$ cat src/rtl/lcd_line_arbiter.sv
// ============================================================================
// lcd_line_arbiter
// ----------------------------------------------------------------------------
// Shares a 16x2 character LCD (HD44780-style 8-bit bus) between two line
// writers. After reset the block runs the LCD power-up command sequence once.
// It then grants whole-line writes (address command + 16 characters) to the
// two requesters in round-robin order and drives the LCD bus with a generated
// E strobe.
//
// Optional feature (compile-time macro):
//   LCD_ARB_CHAR_FILTER_EN - when defined, any fetched character byte outside
//                            0x20..0x7E is replaced by 0x20 (space) before it
//                            reaches LCD_DATA. Command bytes are never filtered.
//
// Parameters:
//   CLKS_PER_STEP - clock cycles per LCD bus write step (legal 3..15)
//   INIT_WAIT     - idle cycles after reset before the first command
//   CLEAR_WAIT    - idle cycles after the clear-display command
//
// Ports:
//   clk         in   system clock
//   resetn      in   synchronous reset, active HIGH despite the name
//   req[1:0]    in   bit i = requester i wants to write one full line
//   req_line    in   bit i = target line of requester i (0 = line 1)
//   char_data0  in   requester 0 character for position char_idx
//   char_data1  in   requester 1 character for position char_idx
//   gnt[1:0]    out  one-hot grant, held for the whole transfer
//   done[1:0]   out  one-cycle pulse when requester i's line is complete
//   char_idx    out  character position 0..15 being fetched
//   busy        out  high whenever the FSM is not in IDLE
//   LCD_E       out  LCD enable strobe
//   LCD_RS      out  0 = command, 1 = data
//   LCD_RW      out  tied to write
//   LCD_DATA    out  LCD data bus
//
// State table:
//   state        | meaning
//   -------------+------------------------------------------------------
//   ST_INIT_WAIT | power-up delay, INIT_WAIT cycles
//   ST_FSET      | command step 0x3C (function set, 8-bit, 2 lines)
//   ST_DISP      | command step 0x0C (display on, cursor off)
//   ST_ENTRY     | command step 0x06 (entry mode, increment)
//   ST_CLR       | command step 0x01 (clear display)
//   ST_CLR_WAIT  | clear execution delay, CLEAR_WAIT cycles
//   ST_IDLE      | waiting for a request, arbitration point
//   ST_ADDR      | command step 0x80 / 0xC0 (DDRAM address of the line)
//   ST_CHARS     | 16 data steps, one per character
//   ST_DONE      | one cycle, done pulse to the winner
// ============================================================================
module lcd_line_arbiter #(
    parameter int CLKS_PER_STEP = 4,
    parameter int INIT_WAIT     = 70,
    parameter int CLEAR_WAIT    = 200
) (
    input  logic       clk,
    input  logic       resetn,
    input  logic [1:0] req,
    input  logic [1:0] req_line,
    input  logic [7:0] char_data0,
    input  logic [7:0] char_data1,
    output logic [1:0] gnt,
    output logic [1:0] done,
    output logic [3:0] char_idx,
    output logic       busy,
    output logic       LCD_E,
    output logic       LCD_RS,
    output logic       LCD_RW,
    output logic [7:0] LCD_DATA
);

    // ------------------------------------------------------------------------
    // Constants
    // ------------------------------------------------------------------------
    localparam int WAIT_MAX = (INIT_WAIT > CLEAR_WAIT) ? INIT_WAIT : CLEAR_WAIT;
    localparam int WAIT_W   = $clog2(WAIT_MAX + 1);
    localparam int STEP_W   = 4;

    localparam logic [WAIT_W-1:0] INIT_LOAD  = WAIT_W'(INIT_WAIT - 1);
    localparam logic [WAIT_W-1:0] CLEAR_LOAD = WAIT_W'(CLEAR_WAIT - 1);

    // Step counter counts down from S-1 (step cycle 0) to 0 (step cycle S-1).
    localparam logic [STEP_W-1:0] STEP_LOAD   = STEP_W'(CLKS_PER_STEP - 1);
    // Value of the step counter during step cycle 1: character sample point.
    localparam logic [STEP_W-1:0] STEP_SAMPLE = STEP_W'(CLKS_PER_STEP - 2);

    localparam logic [7:0] CMD_FSET  = 8'h3C;
    localparam logic [7:0] CMD_DISP  = 8'h0C;
    localparam logic [7:0] CMD_ENTRY = 8'h06;
    localparam logic [7:0] CMD_CLR   = 8'h01;
    localparam logic [7:0] CMD_LINE1 = 8'h80;
    localparam logic [7:0] CMD_LINE2 = 8'hC0;

    typedef enum logic [3:0] {
        ST_INIT_WAIT,
        ST_FSET,
        ST_DISP,
        ST_ENTRY,
        ST_CLR,
        ST_CLR_WAIT,
        ST_IDLE,
        ST_ADDR,
        ST_CHARS,
        ST_DONE
    } state_t;

    // ------------------------------------------------------------------------
    // Registers
    // ------------------------------------------------------------------------
    state_t              r_state;
    logic [WAIT_W-1:0]   r_wait;
    logic [STEP_W-1:0]   r_step_left;
    logic                r_last;
    logic                r_win;
    logic [1:0]          r_gnt;
    logic [1:0]          r_done;
    logic [3:0]          r_char_idx;
    logic                r_busy;
    logic                r_lcd_e;
    logic                r_lcd_rs;
    logic [7:0]          r_lcd_data;

    // ------------------------------------------------------------------------
    // Combinational helpers
    // ------------------------------------------------------------------------
    logic       w_step_end;
    logic       w_pick;
    logic [7:0] w_char_raw;
    logic [7:0] w_char;

    assign w_step_end = (r_step_left == '0);

    // Round-robin: a lone requester wins; on a tie the one that was not
    // served last wins. For a lone requester, req[1] is its index.
    always_comb begin
        w_pick = req[1];
        if (req == 2'b11) begin
            w_pick = ~r_last;
        end
    end

    assign w_char_raw = r_win ? char_data1 : char_data0;

`ifdef LCD_ARB_CHAR_FILTER_EN
    // Non-printable bytes would show as garbage glyphs; substitute a space.
    assign w_char = ((w_char_raw < 8'h20) || (w_char_raw > 8'h7E)) ? 8'h20 : w_char_raw;
`else
    assign w_char = w_char_raw;
`endif

    // ------------------------------------------------------------------------
    // Sequencer / arbiter FSM
    // ------------------------------------------------------------------------
    always_ff @(posedge clk) begin
        if (resetn) begin
            r_state     <= ST_INIT_WAIT;
            r_wait      <= INIT_LOAD;
            r_step_left <= '0;
            r_last      <= 1'b1;
            r_win       <= 1'b0;
            r_gnt       <= 2'b00;
            r_done      <= 2'b00;
            r_char_idx  <= 4'd0;
            r_busy      <= 1'b1;
            r_lcd_e     <= 1'b0;
            r_lcd_rs    <= 1'b0;
            r_lcd_data  <= 8'h00;
        end else begin
            r_done <= 2'b00;

            // Generic step timing. E is raised for step cycles 1..S-2: when
            // moving into cycle c+1 the counter will read S-2-c, so E is high
            // for the next cycle exactly when the current counter is >= 2.
            // States that end a step override the counter reload below.
            if (w_step_end) begin
                r_lcd_e <= 1'b0;
            end else begin
                r_step_left <= r_step_left - STEP_W'(1);
                r_lcd_e     <= (r_step_left >= STEP_W'(2));
            end

            case (r_state)
                ST_INIT_WAIT: begin
                    if (r_wait == '0) begin
                        r_state     <= ST_FSET;
                        r_step_left <= STEP_LOAD;
                        r_lcd_rs    <= 1'b0;
                        r_lcd_data  <= CMD_FSET;
                    end else begin
                        r_wait <= r_wait - WAIT_W'(1);
                    end
                end

                ST_FSET: begin
                    if (w_step_end) begin
                        r_state     <= ST_DISP;
                        r_step_left <= STEP_LOAD;
                        r_lcd_data  <= CMD_DISP;
                    end
                end

                ST_DISP: begin
                    if (w_step_end) begin
                        r_state     <= ST_ENTRY;
                        r_step_left <= STEP_LOAD;
                        r_lcd_data  <= CMD_ENTRY;
                    end
                end

                ST_ENTRY: begin
                    if (w_step_end) begin
                        r_state     <= ST_CLR;
                        r_step_left <= STEP_LOAD;
                        r_lcd_data  <= CMD_CLR;
                    end
                end

                ST_CLR: begin
                    if (w_step_end) begin
                        r_state <= ST_CLR_WAIT;
                        r_wait  <= CLEAR_LOAD;
                    end
                end

                ST_CLR_WAIT: begin
                    if (r_wait == '0) begin
                        r_state <= ST_IDLE;
                        r_busy  <= 1'b0;
                    end else begin
                        r_wait <= r_wait - WAIT_W'(1);
                    end
                end

                ST_IDLE: begin
                    if (req != 2'b00) begin
                        r_state     <= ST_ADDR;
                        r_win       <= w_pick;
                        r_last      <= w_pick;
                        r_gnt       <= w_pick ? 2'b10 : 2'b01;
                        r_busy      <= 1'b1;
                        r_char_idx  <= 4'd0;
                        r_step_left <= STEP_LOAD;
                        r_lcd_rs    <= 1'b0;
                        // The target line is only needed for the address
                        // command, so capturing it here is the only use.
                        r_lcd_data  <= req_line[w_pick] ? CMD_LINE2 : CMD_LINE1;
                    end
                end

                ST_ADDR: begin
                    if (w_step_end) begin
                        // First data step keeps the address byte on the bus
                        // until the first character has been fetched.
                        r_state     <= ST_CHARS;
                        r_step_left <= STEP_LOAD;
                        r_lcd_rs    <= 1'b1;
                    end
                end

                ST_CHARS: begin
                    // Requester presents char_data one cycle after char_idx
                    // changes (registered ROM), so sample in step cycle 1.
                    if (r_step_left == STEP_SAMPLE) begin
                        r_lcd_data <= w_char;
                    end
                    if (w_step_end) begin
                        if (r_char_idx == 4'd15) begin
                            r_state <= ST_DONE;
                            r_done  <= r_win ? 2'b10 : 2'b01;
                        end else begin
                            r_char_idx  <= r_char_idx + 4'd1;
                            r_step_left <= STEP_LOAD;
                        end
                    end
                end

                ST_DONE: begin
                    r_state <= ST_IDLE;
                    r_gnt   <= 2'b00;
                    r_busy  <= 1'b0;
                end

                default: begin
                    r_state <= ST_INIT_WAIT;
                    r_wait  <= INIT_LOAD;
                    r_gnt   <= 2'b00;
                    r_busy  <= 1'b1;
                end
            endcase
        end
    end

    // ------------------------------------------------------------------------
    // Outputs
    // ------------------------------------------------------------------------
    assign gnt      = r_gnt;
    assign done     = r_done;
    assign char_idx = r_char_idx;
    assign busy     = r_busy;
    assign LCD_E    = r_lcd_e;
    assign LCD_RS   = r_lcd_rs;
    assign LCD_RW   = 1'b0;
    assign LCD_DATA = r_lcd_data;

endmodule

$ cat config.mk
export PLATFORM = ihp-sg13g2
export DESIGN_NAME = lcd_line_arbiter
export DESIGN_NICKNAME = d
export VERILOG_FILES = /design/src/rtl/lcd_line_arbiter.sv
export SDC_FILE = /design/constraint.sdc
export NUM_CORES = 1
export LEC_CHECK = 0
export BUFFER_PORTS_ARGS = -buffer_cell sg13g2_buf_2
export CORE_MARGIN = 25
export CORE_UTILIZATION = 39
export DETAILED_ROUTE_END_ITERATION = 10
export PLACE_DENSITY = 0.71
export SYNTH_ARGS = -nofsm -noshare
export SYNTH_HDL_FRONTEND = slang
export SYNTH_SLANG_ARGS = --single-unit
$ cat constraint.sdc
create_clock -name clk -period 2.7 [get_ports clk]
set_input_delay 0.135 -clock clk [delete_from_list [all_inputs] [get_ports clk]]
set_output_delay 0.135 -clock clk [all_outputs]
set_load 0.05 [all_outputs]
# Word level (Yosys, flattened, before mapping)

Index checks and enable logic that the tools add are counted.

Equality and inequality tests: 25
Bitwise logic cells: 7
Reductions and logical operators: 22
Mux-type cells: 47
Add/subtract/negate cells: 3
Order comparisons: 2

Operators with widths:

| kind                                                 | number |
|---|---|
| two-way mux 4 bit                                    | 19 |
| two-way mux 8 bit                                    | 9 |
| one-hot mux 8 bit (6 select lines)                   | 1 |
| one-hot mux 4 bit (10 select lines)                  | 1 |
| inequality test 2 bit (second input constant)        | 13 |
| one-hot mux 8 bit (3 select lines)                   | 1 |
| equality test 4 x 3 -> 1 bit (second input constant) | 4 |
| one-hot mux 4 bit (4 select lines)                   | 1 |
| OR reduction 7 bit                                   | 2 |
| equality test 4 x 2 -> 1 bit (second input constant) | 3 |
| equality test 4 bit (second input constant)          | 3 |
| AND reduction 10 bit                                 | 1 |
| zero test 4 bit                                      | 2 |
| zero test 8 bit                                      | 1 |
| one-hot mux 4 bit (2 select lines)                   | 1 |
| AND reduction 4 bit                                  | 2 |
| OR reduction 4 bit                                   | 2 |
| OR reduction 8 bit                                   | 1 |
| subtractor 8 x 1 -> 8 bit (second input constant)    | 1 |
| two-way mux 1 bit                                    | 7 |
| two-way mux 7 bit                                    | 1 |
| NOT 1 bit                                            | 7 |
| AND reduction 7 bit                                  | 1 |
| two-way mux 2 bit                                    | 3 |
| other kinds (15)                                     | 19 |

Input port bits: 22
Logic and storage cells: 118
Flip-flop bits (word level): 37

# Longest topological paths before layout

Gate-level depths: netlist (run 1).

Depth after elaboration: 7
Mapped depth: 8
Depth with buffers taken out: 5

# Least setup slack after synthesis (run 1)

No wires, ideal clock.

Path kind: reg2reg
Start: register r_char_idx[0], in the netlist char_idx[0]
End: register r_state[1]
Path slack: 1.436 ns
Stages on the path, launching flop included: 7
Arrival: 1.137 ns
Required time: 2.573 ns
Path through: dfrbpq_1 > nand4_1 > nand2b_2 > a221oi_1 > buf_2 > mux2_1 > o21ai_1

Longest elaborated chain between the ends: 3

RTL lines:

| element                                | line | text |
|---|---|---|
| start: declaration                     | 116  | `logic [3:0] r_char_idx;` |
| start signal: assignment               | 270  | `r_char_idx <= r_char_idx + 4'd1;` |
| equality test 4 bit                    | 266  | `if (r_char_idx == 4'd15) begin` |
| inequality test 2 bit (no source line) | -    |  |
| AND reduction 10 bit (no source line)  | -    |  |
| end signal: assignment                 | 267  | `r_state <= ST_DONE;` |
| end signal: assignment                 | 277  | `r_state <= ST_IDLE;` |
| end signal: assignment                 | 283  | `r_state <= ST_INIT_WAIT;` |
| end: declaration                       | 109  | `state_t r_state;` |

Every way passes these cells.
A chain may end at the register's enable or synchronous reset.

# Worst setup path after layout (run 1)

Start: register r_step_left[2]
End: register r_state[1]

Longest elaborated chain between the ends: 3
Elaborated cells on any way between the ends: 8
Classes of those cells: 6 x eq/ne; 2 x reduce/logical

RTL lines:

| element                                 | line | text |
|---|---|---|
| start: declaration                      | 111  | `logic [STEP_W-1:0] r_step_left;` |
| start signal: assignment                | 177  | `r_step_left <= r_step_left - STEP_W'(1);` |
| zero test 4 bit *                       | 130  | `assign w_step_end = (r_step_left == '0);` |
| inequality test 2 bit (no source line)  | -    |  |
| AND reduction 10 bit (no source line) * | -    |  |
| end signal: assignment                  | 155  | `r_state <= ST_INIT_WAIT;` |
| end signal: assignment                  | 184  | `r_state <= ST_FSET;` |
| end signal: assignment                  | 195  | `r_state <= ST_DISP;` |

Every way passes the cells marked *; elsewhere a longest branch is shown, timed or not.

==> results of run 1 <==
Yosys cell counts (3+ instances only):
library cell	count	area, um^2
or3_1	3	38.1
a22oi_1	3	32.5
mux2_1	14	254
a21oi_1	37	336
nor4_2	3	65.3
nor3_1	7	63.5
xor2_1	3	43.5
dfrbpq_1	37	1810
buf_2	3	27.2
or2_1	4	36.3
nor4_1	6	65.3
nand4_1	3	32.7
or4_1	3	43.5
nand2_1	24	174
a21o_1	5	63.5
nand3_1	11	99.8
o21ai_1	22	200
nand2b_1	17	154
nor2b_1	18	163
inv_1	12	65.3
nor2_1	23	167
buf_4	6	87.1
a221oi_1	7	102
buf_1	11	79.8
flip-flops by register name (all words and copies together), names as in the netlist, 2 cells and up:
name	flops
gnt	2
r_step_left	4
char_idx	4
done	2
r_state	4
LCD_DATA	8
r_wait	8
worst max-delay path by stage:
stage                         from     endpoint  cells after the start
floorplan              char_idx[0]   r_state[1]                      6
global placement        r_state[1]  LCD_DATA[4]                      7
detailed placement      r_state[1]  LCD_DATA[3]                      7
CTS                     r_state[1]  LCD_DATA[3]                      7
global route        r_step_left[1]   r_state[1]                      5
finish              r_step_left[2]   r_state[1]                      5
logic make-up (layout without fill, tap and decap cells):
logic type	after synthesis	after routing	synth area share, %
other cells	2	38	0.332
flops	37	37	41.5
xor+xnor	3	3	0.996
buf+inv	32	81	5.93
compound gates	76	76	17.4
simple gates	132	132	28.1
mux	14	14	5.81
power groups by stage:
stage,clock [mW],sequential [mW],combinational [mW]
2_1_floorplan,0,0.962,0.491
5_1_grt,0.296,0.926,0.707
6_report,0.255,0.914,0.641
3_3_place_gp,0,0.920,0.629
3_5_place_dp,0,0.925,0.640
4_1_cts,0.269,0.916,0.641
metal layers:
metal	GRT usage, %	vias up	part of all wire [%]	routed length, um
Metal1	-	1191	-	-
Metal3	7.40	50	39	3420
Metal4	0	0	3.3	290
Metal2	14.2	985	58	5160
Metal5	0	-	0	0
through the flow:
stage | instance area, um^2 | util [%] | std cells
detailed placement | 4930 | 45.9 | 369
finish | 5070 | 47.3 | 381
CTS | 5070 | 47.3 | 381
global placement | 4930 | 45.9 | 369
floorplan | 4630 | - | 332
global route | 5070 | 47.3 | 381
final cells by class:
class | count | share of cell area [%]
Multi-Input combinational cell | 225 | 45.1
Sequential cell | 37 | 35.7
Timing Repair Buffer | 57 | 9.59
Tie cell | 38 | 5.44
Clock buffer | 9 | 2.58
Inverter | 12 | 1.29
Clock inverter | 3 | 0.322
==> flow_summary_export.csv, run 1 <==
group,metric,value,unit
routing,viasPerCell,5.84,
layout,syn_to_final_growth,16.0,%
die,fp.dieW,156,um
layout,diodes,0,
worst_setup_path,critPathMaxStageDelay,0.45,ns
synthesis,syn_avg_cell_area,14.8,um^2
job,drv_cap,0,
clocking,ctsLongestPathBuffers,2,
routing,ant_nets,0,
worst_setup_path,cp-end-kind,"register",
worst_setup_path,path_cells,"nor4_2 -> nand2b_2 -> a221oi_1 -> mux2_1 -> o21ai_1",
clocking,h-tree-depth,3,
timing,setup_viol,0,
power,netSwitchingPower,568,uW
clocking,cts-resized-gates,0,
global_route,grt_pass1_vias,2256,
clocking,cts_root_buffer,"buf_4",
layout,drive_above_1_share,15.2,%
timing,drv_fanout,0,
worst_setup_path,crit_fanout,7,
die,core,10700,um^2
routing,initialDrtViolationCount,91,
worst_setup_path,worstPathRequired,2.80,ns
layout,final_cell_mix,"buf_2 (40), dfrbpq_1 (37), tiehi (37), a21oi_1 (37), nand2_1 (24)",
clocking,cts_setup_buffers,0,
clocking,cts_tree,"built",
worst_setup_path,reg2reg_setup_slack,1.16,ns
timing,fin_crit,1.54,ns
die,rows,27,
timing,hold_viol,0,
synthesis,synthesis.area,4370,um^2
worst_hold_path,holdPathStages,2,
timing,finalClockSkew,0.00228,ns
power,power_frac_clock,14.1,%
layout,final_common_cell,"buf_2",
power,leakagePower,367,nW
global_route,grt_pass1_wl,14.1,mm
power,p_total,1.81,mW
clocking,cts_sinks,37,
global_route,grt_start_max_net_pins,9,
worst_setup_path,r2r-end,"r_state[1]",
timing,whs,0.0712,ns
die,pin_count,42,
layout,multi_input_area,2290,um^2
synthesis,synthFlopType,"dfrbpq_1",
worst_hold_path,min_to,"r_step_left[0]",
clocking,cts_buffers,9,
timing,fin_ws,1.16,ns
timing,slew_viol_final,0,
placement,dp_hpwl,7.13,mm
worst_setup_path,cpLargestDelayFamily,"compound AO/OA/AOI/OAI gates",
layout,num-nets-final,402,
timing,maxSlewHeadroom,80.6,%
die,nWellTaps,0,
synthesis,ys_seq_elements,37,
clocking,cts.clk_slew.worst_paths,0.04,ns
routing,routed-via-count,2226,
die,dieArea,24300,um^2
routing,routedWlPerCell,23.3,um
timing,fmax,647,MHz
power,p_per_area,357,nW/um^2
die,die_height,156,um
die,initial_core_util,40.8,%
placement,port_buffers,40,
run_status,status,"completed",
routing,drc,0,
worst_setup_path,r2r_start,"r_step_left[2]",
timing,fin_crit_sh,57.2,%
synthesis,ys_types,34,
worst_setup_path,arrival,1.65,ns
power,power_frac_comb,35.4,%
clocking,clkLatencyLatePin,0.23,ns
worst_setup_path,worstSetupPathType,"register to register",
worst_setup_path,cp_slowest_cell,"a221oi_1",
timing,rsz0062_at_grt,"no",
synthesis,synth_seq_area_share,41.5,%
global_route,antenna_found_initial,0,
timing,setup_tns,0,ns
placement,place.gp.congestion,0.484,
worst_setup_path,cp-start-kind,"register",
power,vdd_ir_drop_max,3.61,mV
synthesis,syn_inst,296,
power,switching_share,31.3,%
routing,dr.pass1.iters,4,
layout,fillers,678,
global_route,grtUsageTotal,5.20,%
worst_setup_path,path_buf_inv,0,
worst_setup_path,reg2reg_depth,5,
timing,worst_pin_slew,0.487,ns
global_route,grt-ovfl-total,0,
layout,regArea,1810,um^2
worst_hold_path,worstHoldStart,"resetn",
clocking,cts_hold_buf,0,
worst_hold_path,hp-class,"input port to register",
placement,place_ws,1.18,ns
power,p_seq_share,50.5,%
power,internal_power,1.24,mW
synthesis,yosysWarnings,1,
routing,routed_wl,8.88,mm
Note: power is estimated with default switching activity, not from simulation.
==> run 2, diff against run 1 <==
ABC_AREA = 1   (was not set)
clock period = 1.6 ns   (was 2.7 ns; I/O delays follow)
==> flow_summary_export.csv, run 2 <==
group,metric,value,unit
routing,routed_wl,8.11,mm
synthesis,synth_seq_area_share,44.3,%
synthesis,synthFlopType,"dfrbpq_1",
die,initial_core_util,40.9,%
die,fp.dieW,152,um
worst_setup_path,critPathLaunch,"r_wait[0]",
worst_setup_path,cp-end-kind,"register",
routing,wl_metal2,4.11,mm
placement,dp_hpwl,6.51,mm
die,pin_count,42,
timing,finalClockSkew,0.00697,ns
die,core,10000,um^2
routing,routedWlPerCell,20.2,um
die,rows,26,
global_route,grtUsageTotal,4.79,%
worst_setup_path,r2r_start,"r_wait[0]",
timing,fin_crit_sh,92.5,%
clocking,ctsLongestPathBuffers,2,
clocking,clkLatencyLatePin,0.23,ns
global_route,grt_pass1_wl,12.7,mm
placement,place_ws,0.111,ns
synthesis,synthesis.area,4090,um^2
timing,drv_fanout,0,
global_route,grt-ovfl-total,0,
global_route,grt_pass1_vias,2059,
timing,setup_viol,0,
routing,initialDrtViolationCount,118,
timing,fmax,676,MHz
timing,fin_crit,1.48,ns
routing,metal3_length,3.81,mm
routing,ant_nets,0,
synthesis,ys_top_cells_by_count,"nand2_1 (50), nor2_1 (43), dfrbpq_1 (37)",
power,leakagePower,331,nW
synthesis,syn_avg_cell_area,13.5,um^2
clocking,cts_buffers,9,
synthesis,yosysWarnings,1,
synthesis,synth_top_area_share,44.3,%
routing,dr.pass1.iters,4,
power,p_seq_share,45.6,%
routing,viasPerCell,5.24,
power,vdd_ir_drop_max,5.71,mV
clocking,h-tree-depth,3,
layout,final_util,49.2,%
run_status,status,"completed",
synthesis,yosys.area.top_type,"dfrbpq_1",
global_route,antenna_found_initial,0,
job,drv_cap,0,
die,nWellTaps,0,
timing,fin_ws,0.121,ns
power,power_frac_clock,12.3,%
worst_setup_path,worstPathRequired,1.71,ns
power,p_total,3.56,mW
worst_setup_path,arrival,1.59,ns
worst_setup_path,cp_slowest_cell,"dfrbpq_1",
layout,final_cell_mix,"nand2_1 (49), nor2_1 (43), buf_2 (43)",
worst_setup_path,cp-start-kind,"register",
layout,num-nets-final,422,
layout,syn_to_final_growth,20.4,%
die,die_height,152,um
layout,drive_above_1_share,19.7,%
synthesis,ys_types,29,
clocking,cts_sinks,37,
power,power_frac_comb,42.2,%
worst_setup_path,critPathMaxStageDelay,0.22,ns
routing,metal4_length,198,um
layout,fin_area,4920,um^2
worst_hold_path,worstHoldStart,"req[1]",
synthesis,synth_area_leaders,"dfrbpq_1 (44%), nand2_1 (8.9%), nor2_1 (7.6%)",
power,switching_share,36.6,%
routing,routed-via-count,2103,
worst_setup_path,path_cells,"nor2_2 -> nand3_1 -> nor3_2 -> nand3_1 -> buf_4 -> a21oi_2 -> buf_2 -> nand2_1 -> inv_1 -> nor2_1 -> nor2_1",
synthesis,yosys.cell_count.top_type,"nand2_1",
placement,placed_cell_area,4700,um^2
layout,diodes,0,
worst_hold_path,hp-class,"input port to register",
synthesis,syn_inst,303,
timing,worst_pin_slew,0.248,ns
clocking,cts_tree,"built",
power,netSwitchingPower,1.30,mW
timing,slew_viol_final,0,
worst_setup_path,crit_fanout,5,
placement,port_buffers,40,
global_route,grt_start_max_net_pins,9,
die,dieArea,23200,um^2
power,internal_power,2.26,mW
timing,hold_viol,0,
clocking,cts_root_buffer,"buf_4",
layout,final_common_cell,"nand2_1",
synthesis,ys_seq_elements,37,
power,p_per_area,723,nW/um^2
worst_setup_path,worstSetupPathType,"register to register",
timing,maxSlewHeadroom,90.1,%
placement,place.gp.congestion,0.550,
clocking,cts.clk_slew.worst_paths,0.05,ns
routing,drc,0,
run 2: cell types whose count changed after synthesis, sizes merged, moves of 13 or more:
cell,delta
nor2,+37
nor2b,-13
o21ai,-15
nand3,+13
nand2b,-16
nand2,+26
inv,+25
run 2: repair_timing:
action                                 CTS  global route
gates resized for setup                  0             4
endpoints found under the hold margin    2             0
setup endpoints to repair                0            18
setup buffers                            0             6
hold buffers                             1             0
run 2: layout make-up:
| type | instances | area (um^2) |
|---|---|---|
| clock buffers | 9 | 131 |
| clock inverters | 3 | 16.3 |
| fillers | 624 | 5080 |
| inverters | 37 | 203 |
| multi-input cells | 217 | 1950 |
| flip-flops and latches | 37 | 1810 |
| tie cells | 38 | 276 |
| repair buffers | 60 | 530 |
run 2: cell families after synthesis:
logic type / after synthesis / share of synthesized area (%)
AO/OA/AOI/OAI: 44 / 10.2
buffers and inverters: 47 / 7.68
multiplexers: 6 / 2.66
AND/OR/NAND/NOR: 165 / 34.0
XOR/XNOR: 2 / 0.710
other: 2 / 0.355
flip-flops: 37 / 44.3
run 2: path summary, 6_finish.rpt:
kind	to	slack [ns]	cells after the start
worst min register to register	LCD_RS	0.29	2
worst max-delay path	r_state[1]	0.12	11
worst min-delay path	r_win	0.19	5
worst max register to register	r_state[1]	0.12	11
run 2: power groups by stage:
stage / Clock [mW] / Combinational [mW] / Sequential [mW]
after CTS: 0.454 / 1.48 / 1.62
after floorplan: 0 / 1.05 / 1.78
after detailed placement: 0 / 1.47 / 1.64
after global routing: 0.497 / 1.68 / 1.64
after global placement: 0 / 1.44 / 1.64
final: 0.436 / 1.50 / 1.62
run 2: critical path, delay by kind of cell (launching register included):
kind	cells	cell delay (ns)
and+or+nand+nor	7	0.71
AOI/OAI and AO/OA	1	0.12
DFF	1	0.22
buffers and inverters	3	0.30
run 2: routing by layer:
layer	GRT usage [%]	part of all wire (%)	vias to the layer above
Metal1	-	-	1162
Metal2	11.3	51	904
Metal3	8.15	47	37
Metal4	0.0577	2.4	0
Metal5	0	0	-
run 2: stage by stage:
step	hold slack [ns]	setup TNS, ns	cells
floorplan	0.273	0	339
detailed placement	0.234	0	382
global route	0.188	-0.00432	401
global placement	0.237	0	382
finish	0.189	0	401
CTS	0.174	0	395
